===== src/rtl/alu_word_seq.sv =====
// alu_word_seq: 32-bit valid/ready front end for a nibble-serial ALU.
// One request is latched, processed LSB nibble first over 8 cycles with carry
// and compare chained between nibbles, and returned on a valid/ready port.
// Optional feature: define ALU_SEQ_SKID_EN for a one-entry request skid register.
module alu_word_seq (
  input  logic        clk,
  input  logic        rstn,
  input  logic        req_valid,
  output logic        req_ready,
  input  logic [3:0]  req_op,
  input  logic [31:0] req_a,
  input  logic [31:0] req_b,
  output logic        rsp_valid,
  input  logic        rsp_ready,
  output logic [31:0] rsp_d,
  output logic        rsp_cy,
  output logic        rsp_cmp
);

  typedef enum logic [1:0] {StIdle, StRun, StDone} state_e;

  state_e      state_q;
  logic [2:0]  cnt_q;
  logic [3:0]  op_q;
  logic [31:0] a_q;
  logic [31:0] b_q;

`ifdef ALU_SEQ_SKID_EN
  logic        skid_valid_q;
  logic [3:0]  skid_op_q;
  logic [31:0] skid_a_q;
  logic [31:0] skid_b_q;
`endif

  // Nibble datapath signals
  logic [4:0] nib_idx;
  logic [3:0] nib_a;
  logic [3:0] nib_b;
  logic [3:0] nib_b_add;
  logic [3:0] nib_d;
  logic [4:0] sum;
  logic       cy_in;
  logic       cmp_in;
  logic       cy_out;
  logic       cmp_out;

  assign nib_idx = {cnt_q, 2'b00};
  assign nib_a   = a_q[nib_idx +: 4];
  assign nib_b   = b_q[nib_idx +: 4];

  // First nibble seeds the chain; later nibbles take the registered outputs,
  // which live directly in rsp_cy / rsp_cmp.
  assign cy_in  = (cnt_q == 3'd0) ? (op_q[1] | op_q[3]) : rsp_cy;
  assign cmp_in = (cnt_q == 3'd0) ? 1'b1 : rsp_cmp;

`ifdef ALU_SEQ_SKID_EN
  assign req_ready = ~skid_valid_q;
`else
  assign req_ready = (state_q == StIdle);
`endif

  // Nibble ALU: add/sub share one adder; compare results are only meaningful on nibble 7.
  always_comb begin
    nib_b_add = (op_q[1] | op_q[3]) ? ~nib_b : nib_b;
    sum       = {1'b0, nib_a} + {1'b0, nib_b_add} + {4'b0000, cy_in};
    cy_out    = sum[4];
    cmp_out   = cmp_in;
    nib_d     = sum[3:0];
    case (op_q[2:0])
      3'b111: nib_d = nib_a & nib_b;
      3'b110: nib_d = nib_a | nib_b;
      3'b100: begin
        nib_d   = nib_a ^ nib_b;
        cmp_out = cmp_in & (nib_a == nib_b);
      end
      // Signed: differing signs decide directly, equal signs fall back to borrow.
      3'b010: cmp_out = (nib_a[3] ^ nib_b[3]) ? nib_a[3] : ~sum[4];
      3'b011: cmp_out = ~sum[4];
      default: begin
      end
    endcase
  end

  // Sequencer FSM with registered response outputs (and optional skid register).
  always_ff @(posedge clk or negedge rstn) begin
    if (!rstn) begin
      state_q      <= StIdle;
      cnt_q        <= 3'd0;
      op_q         <= 4'd0;
      a_q          <= 32'd0;
      b_q          <= 32'd0;
      rsp_valid    <= 1'b0;
      rsp_d        <= 32'd0;
      rsp_cy       <= 1'b0;
      rsp_cmp      <= 1'b0;
`ifdef ALU_SEQ_SKID_EN
      skid_valid_q <= 1'b0;
      skid_op_q    <= 4'd0;
      skid_a_q     <= 32'd0;
      skid_b_q     <= 32'd0;
`endif
    end else begin
      unique case (state_q)
        StIdle: begin
          if (req_valid) begin
            op_q    <= req_op;
            a_q     <= req_a;
            b_q     <= req_b;
            cnt_q   <= 3'd0;
            state_q <= StRun;
          end
        end
        StRun: begin
          rsp_d[nib_idx +: 4] <= nib_d;
          rsp_cy              <= cy_out;
          rsp_cmp             <= cmp_out;
          cnt_q               <= cnt_q + 3'd1;
          if (cnt_q == 3'd7) begin
            state_q   <= StDone;
            rsp_valid <= 1'b1;
          end
        end
        StDone: begin
          if (rsp_ready) begin
            rsp_valid <= 1'b0;
`ifdef ALU_SEQ_SKID_EN
            if (skid_valid_q) begin
              op_q         <= skid_op_q;
              a_q          <= skid_a_q;
              b_q          <= skid_b_q;
              cnt_q        <= 3'd0;
              skid_valid_q <= 1'b0;
              state_q      <= StRun;
            end else if (req_valid) begin
              // Skid empty on the handshake edge: start the new request
              // directly rather than parking it for a cycle.
              op_q    <= req_op;
              a_q     <= req_a;
              b_q     <= req_b;
              cnt_q   <= 3'd0;
              state_q <= StRun;
            end else begin
              state_q <= StIdle;
            end
`else
            state_q <= StIdle;
`endif
          end
        end
        default: state_q <= StIdle;
      endcase
`ifdef ALU_SEQ_SKID_EN
      // Requests arriving while busy park in the skid (handshake-edge case handled above).
      if ((state_q != StIdle) && req_valid && !skid_valid_q &&
          !((state_q == StDone) && rsp_ready)) begin
        skid_valid_q <= 1'b1;
        skid_op_q    <= req_op;
        skid_a_q     <= req_a;
        skid_b_q     <= req_b;
      end
`endif
    end
  end

endmodule


===== config.mk =====
export PLATFORM = ihp-sg13g2
export DESIGN_NAME = alu_word_seq
export DESIGN_NICKNAME = d
export VERILOG_FILES = /design/src/rtl/alu_word_seq.sv
export SDC_FILE = /design/constraint.sdc
export NUM_CORES = 1
export LEC_CHECK = 0
export BUFFER_PORTS_ARGS = -buffer_cell sg13g2_buf_2
export CAP_MARGIN = 0
export CORE_MARGIN = 20
export CORE_UTILIZATION = 40
export DETAILED_ROUTE_END_ITERATION = 8
export HOLD_SLACK_MARGIN = 0.15
export PLACE_DENSITY = 0.68
export SYNTH_ARGS = -nofsm -noshare
export SYNTH_HDL_FRONTEND = slang
export SYNTH_SLANG_ARGS = --single-unit

===== constraint.sdc =====
create_clock -name clk -period 2 [get_ports clk]
set_clock_uncertainty 0.15 [all_clocks]
set_input_delay 0.1 -clock clk [delete_from_list [all_inputs] [get_ports clk]]
set_output_delay 0.1 -clock clk [all_outputs]
set_load 0.02 [all_outputs]

==> results of run 1 <==
-- layer usage --
| metal | vias up | routed length [um] |
|---|---|---|
| Metal5 | - | 0 |
| Metal4 | 0 | 544 |
| Metal3 | 97 | 9200 |
| Metal1 | 2189 | - |
| Metal2 | 1903 | 10800 |
-- cells by family after synthesis --
kind of cell / after synthesis / synth area share, %
AOI/OAI and AO/OA: 68 / 7.07
xor gates and xnor gates: 8 / 1.18
buffers and inverters: 52 / 5.64
DFF: 108 / 53.6
muxes: 115 / 23.2
and+or+nand+nor: 104 / 9.39
-- metrics by stage --
step / instances / hold WS [ns] / instance area [um^2] / worst slack [ns]
global placement: 594 / 0.125 / 11000 / 0.0246
finish: 691 / 0.150 / 13000 / 0.0463
floorplan: 455 / 0.0470 / 9880 / 0.0727
detailed placement: 594 / 0.143 / 11000 / -0.0287
CTS: 687 / 0.154 / 12900 / 0.00242
global route: 691 / 0.171 / 13000 / -0.0376
-- flip-flops by register name (all words and copies together) (netlist names) --
signal	count
rsp_d	32
b_q	32
rsp_cy	1
cnt_q	3
a_q	32
rsp_cmp	1
op_q	4
rsp_valid	1
state_q	2
-- cells in the mapped netlist (all sizes together) (6+ instances only) --
cell type  instances
nand2             21
xnor2              7
a21o               7
nor2              19
nor2b              6
nand3b             6
inv               16
nand3             11
dfrbpq           108
mux4              10
buf               36
nor3              15
or2                8
a21oi             18
mux2             105
o21ai             30
a22oi              7
a221oi             6
-- cell type report --
cell class	count	area [um^2]	area share, %
Clock buffer	17	749	5.75
Clock inverter	4	21.8	0.167
Multi-Input combinational cell	295	4070	31.2
Timing Repair Buffer	251	2800	21.5
Inverter	16	90.7	0.696
Sequential cell	108	5290	40.6
-- tightest hold or removal path, cell delays in order (launching register included) --
cell and delay, ns:
dfrbpq_1 0.18, nand2_1 0.04, o21ai_1 0.05
-- worst min path at each step --
stage               from  depth (start not counted)         to
2_1_floorplan       rstn                          0     a_q[0]
3_3_place_gp    rsp_d[2]                          2   rsp_d[2]
3_5_place_dp   req_a[21]                          2    a_q[21]
4_1_cts        rsp_d[22]                          2  rsp_d[22]
5_1_grt        rsp_valid                          1  rsp_valid
6_report        rsp_d[2]                          2   rsp_d[2]
-- timing repair --
action,4_1_cts,5_1_grt
setup endpoints to repair,18,34
gates cloned,0,0
endpoints found under the hold margin,98,0
hold buffers,72,0
pin swaps,1,6
setup buffers,0,4
resized for setup,4,15
==> summary.txt, run 1 <==
STA
  • Setup violations, final: 0
  • Normalized max-slew margin: 80.5%
  • Final hold vios: 0
  • Slew @ Worst Pin: 0.488 ns
  • Pins over their slew limit: 0
  • Fmax: 0.512 GHz
  • Crit path time final: 1.95 ns
  • Max-fanout violation count: 1
  • Period utilization: 97.7%
  • Post-route setup TNS: 0 ns

Setup path
  • Worst path depth: 12
  • R2R setup slack: 0.05 ns
  • Critical path endpoint category: flip-flop
  • CP max FO: 5
  • R2r endpoint: rsp_cy
  • R2R Path Start: cnt_q[1]
  • Reg2reg path depth: 12
  • Arrival time at the worst endpoint: 1.99 ns
  • Worst path cell trace: buf_8, mux4_1, mux2_2, buf_1, nand4_1, nand4_1, buf_2, a21oi_2, buf_1, a221oi_1, o21ai_1, a21o_1
  • Buf+Inv Stages, Crit Path: 4
  • Crit Path Class: flip-flop to flip-flop
  • Critical Path Source Type: flip-flop
  • Cell family with most CP delay: compound AO/OA/AOI/OAI gates
  • Req. time, crit path: 2.03 ns
  • CP max stage delay: 0.22 ns
  • CP max-delay cell: mux4_1
  • Crit. Startpoint: cnt_q[1]
  • Worst Setup EP: rsp_cy

Global routing
  • First-pass GRT wire length: 31.4 mm
  • Number of global-route vias before repair: 4471
  • Gr usage total: 7.10%
  • Initial antenna violation count: 0
  • Metal2 Resource Use GR: 17.7%
  • Metal3 usage in global routing: 11.4%
  • Busiest grt layer: Metal2
  • Largest net degree at the start of global routing: 17
  • Grt ovf: 0
  • Metal4 global-route usage: 0%

Clock network
  • CTS Buf Count: 17
  • Clock root cell: buf_8
  • Longest Clk Path Bufs: 2
  • Worst-path clk slew: 0.03 ns
  • CTS H-tree depth: 4
  • CTS tree: built
  • Sinks on Clock Net: 108
  • Latest clock arrival within the worst-skew pair: 0.30 ns

Final layout
  • Nets: 761
  • Commonest cells after routing, fill and taps aside: 115 x buf_2, 106 x dfrbpq_1, 102 x mux2_1
  • Commonest non-fill, non-tap cell in the layout: buf_2
  • Antenna fix cells: 0
  • Layout fillers: 1208
  • Layout cell share with drive strength beyond 1: 22.6%
  • Area grow syn2layout: 31.8%
  • Fin util: 54.9%

Synthesis
  • Synth area leaders: dfrbpq_1 54%, mux2_1 19%, mux4_1 3.9%
  • Synthesized area: 0.00988 mm^2
  • Seq/Total Area, Yosys: 53.6%
  • Main synth FF type: dfrbpq_1
  • Syn_area_per_cell: 21.7 um^2
  • Synth top area share: 53.6%
  • Post-synth net total: 527
  • Cell taking the most area after synthesis: dfrbpq_1
  • Number of synthesis warnings: 1
  • #FFs+latches synth: 108
  • Syn Inst Count: 455
  • Netlist cell types: 33

Die
  • DIE WIDTH: 197 um
  • # Taps: 0
  • Die Ht: 197 um
  • CORE AREA: 0.0237 mm^2
  • Die ar.: 0.0389 mm^2
  • I/O Pins: 108
  • Initial core utilization: 41.6%
  • Cell row count: 40

Route
  • Antenna-violating nets left: 0
  • Vias: 4189
  • DR vias/cell: 6.06
  • Pre-antenna DRT Iters: 4
  • Routed WL: 20.5 mm
  • # DRC: 0
  • Wirelength per Cell: 29.7 um
  • Detailed Route Iter0 Violations: 261

Outcome
  • Status: finished with violations
  • Failing checks: fanout limit

Placement
  • Port Buffer Count: 107
  • DP Wirelength: 15.7 mm
  • GP Congestion: 0.540

Worst hold path
  • Worst hold path class: flip-flop to flip-flop

Run
  • Max Cap Viol: 0
Power of run 1 is not shown: default switching activity piles up to over one toggle a cycle in this logic, so the estimate is an artifact.
==> run 2: changes to the inputs <==
--- a/config.mk
+++ b/config.mk
@@ -8,10 +8,11 @@
 export BUFFER_PORTS_ARGS = -buffer_cell sg13g2_buf_2
 export CAP_MARGIN = 0
 export CORE_MARGIN = 20
-export CORE_UTILIZATION = 40
+export CORE_UTILIZATION = 51
 export DETAILED_ROUTE_END_ITERATION = 8
 export HOLD_SLACK_MARGIN = 0.15
-export PLACE_DENSITY = 0.68
+export PLACE_DENSITY = 0.83
+export REMOVE_ABC_BUFFERS = 1
 export SYNTH_ARGS = -nofsm -noshare
 export SYNTH_HDL_FRONTEND = slang
 export SYNTH_SLANG_ARGS = --single-unit
==> run 2 against run 1 <==
Net effect: cell count grew 1.3%; maximum frequency up 0.58%; die area decreased by 17%; non-clock buffer count increased by 9; wire length barely moved; sequential share of layout area fell by 0.24 points; highest routed layer is now Metal5; final area rose by 0.64%; global-route usage increased by 1.5 points; utilization grew 15 points; worst hold slack barely moved; first-iteration DRC count decreased by 12%; worst setup slack improved by 0.011 ns; the flow still finishes with violations (fanout limit); critical endpoint is now rsp_cmp.
==> summary.txt, run 2 (synthesis results as in run 1) <==
Final layout
  • Antenna fix cells: 0
  • Finished Layout Cells: 700
  • Area grow syn2layout: 32.7%
  • Layout cell share with drive strength beyond 1: 23.0%
  • Commonest cells after routing, fill and taps aside: 114 x buf_2, 105 x dfrbpq_1, 101 x mux2_1
  • Nets: 770
  • Commonest non-fill, non-tap cell in the layout: buf_2
  • Top Registers: a_q x32, b_q x32, rsp_d x32
  • Fin util: 69.4%

Clock network
  • Worst-path clk slew: 0.03 ns
  • CTS Buf Count: 17
  • Latest clock arrival within the worst-skew pair: 0.30 ns
  • CTS tree: built
  • Sinks on Clock Net: 108
  • Clock root cell: buf_8
  • CTS H-tree depth: 4
  • Longest Clk Path Bufs: 2

Die
  • CORE AREA: 0.0189 mm^2
  • Die ar.: 0.0321 mm^2
  • I/O Pins: 108
  • Die Ht: 179 um
  • Cell row count: 36
  • DIE WIDTH: 179 um
  • Initial core utilization: 52.3%
  • # Taps: 0

Setup path
  • Most used cell, CP: buf_1
  • Req. time, crit path: 2.02 ns
  • Crit Path Class: flip-flop to flip-flop
  • CP max-delay cell: dfrbpq_2
  • Critical Path Source Type: flip-flop
  • Worst path cell trace: buf_8, buf_1, or2_1, mux4_1, o21ai_1, buf_1, xor2_1, and2_1, nand4_1, nand3_1, a221oi_1, a21oi_1
  • CP max stage delay: 0.20 ns
  • Arrival time at the worst endpoint: 1.96 ns
  • Cell family with most CP delay: simple AND/OR/NAND/NOR gates
  • Critical path endpoint category: flip-flop
  • CP max FO: 7
  • Buf+Inv Stages, Crit Path: 3

STA
  • Max-fanout violation count: 1
  • Period utilization: 97.1%
  • Final hold vios: 0
  • Normalized max-slew margin: 83.7%
  • Crit path time final: 1.94 ns
  • Setup violations, final: 0
  • Post-route setup TNS: 0 ns
  • Slew @ Worst Pin: 0.409 ns
  • Worst hold slack: 0.150 ns
  • Fmax: 0.515 GHz
  • Pins over their slew limit: 0

Global routing
  • Grt ovf: 0
  • Gr usage total: 8.64%
  • First-pass GRT wire length: 31.2 mm
  • Largest net degree at the start of global routing: 17
  • Initial antenna violation count: 0
  • Number of global-route vias before repair: 4444

Worst hold path
  • Worst hold path class: flip-flop to flip-flop

Route
  • Wirelength per Cell: 29.3 um
  • Routed WL: 20.5 mm
  • Vias: 4288
  • Antenna-violating nets left: 0
  • Wire length on Metal4: 819 um
  • Detailed Route Iter0 Violations: 230
  • DR vias/cell: 6.13
  • DR WL Metal3: 8.45 mm
  • Metal2 Wirelength: 11.2 mm
  • Pre-antenna DRT Iters: 4
  • # DRC: 0

Placement
  • Placed insts: 590
  • Port Buffer Count: 107
  • DP Wirelength: 15.5 mm
  • GP Congestion: 0.540

Outcome
  • Failing checks: fanout limit
  • Status: finished with violations

Run
  • Max Cap Viol: 0
## run 2: changes by cell type in the layout (fill, tap and decap cells not counted), sizes merged
| cell | change |
|---|---|
| buf | +8 |
| dlygate4sd3 | +1 |
## run 2: path summary, 6_finish.rpt
| check | start | endpoint | slack (ns) | depth (start not counted) |
|---|---|---|---|---|
| min reg2reg | rsp_d[2] | rsp_d[2] | 0.15 | 2 |
| max reg2reg | cnt_q[1] | rsp_cmp | 0.06 | 12 |
| max in group asynchronous | rstn | b_q[18] | 0.86 | 4 |
| min in group asynchronous | rstn | a_q[31] | 0.29 | 2 |
| max | cnt_q[1] | rsp_cmp | 0.06 | 12 |
| min | rsp_d[2] | rsp_d[2] | 0.15 | 2 |
## run 2: per-layer routing
| layer | GRT usage [%] | share of wire [%] |
|---|---|---|
| Metal5 | 0 | 0.0098 |
| Metal2 | 22.9 | 55 |
| Metal4 | 0.199 | 4.0 |
| Metal3 | 12.7 | 41 |
## run 2: worst register-to-register path, delay by kind of cell, from the launching register on
kind / cells / stage delay, ns
simple gates: 4 / 0.52
buf+inv: 3 / 0.35
compound gates: 3 / 0.24
flops: 1 / 0.20
mux: 1 / 0.20
xor+xnor: 1 / 0.17
## run 2: final cells by class
type	instances	area, um^2
Fill cell	776	5770
Timing Repair Buffer	260	2860
Inverter	16	92.5
Clock inverter	4	21.8
Multi-Input combinational cell	295	4080
Sequential cell	108	5300
Clock buffer	17	749
## run 2: timing repair
| item | 4_1_cts | 5_1_grt |
|---|---|---|
| setup endpoints to repair | 21 | 34 |
| pin swaps | 1 | 11 |
| endpoints found under the hold margin | 89 | 0 |
| hold buffers | 73 | 0 |
| setup buffers | 1 | 16 |
| resized for setup | 6 | 17 |
## run 2: stage by stage
step	cell area, um^2	setup WS (ns)
4_1_cts	12900	0.0119
5_1_grt	13100	-0.0550
3_3_place_gp	10900	0.0186
6_report	13100	0.0575
2_1_floorplan	9410	-0.546
3_5_place_dp	10900	-0.0570
Power of run 2 is left out for the same reason.
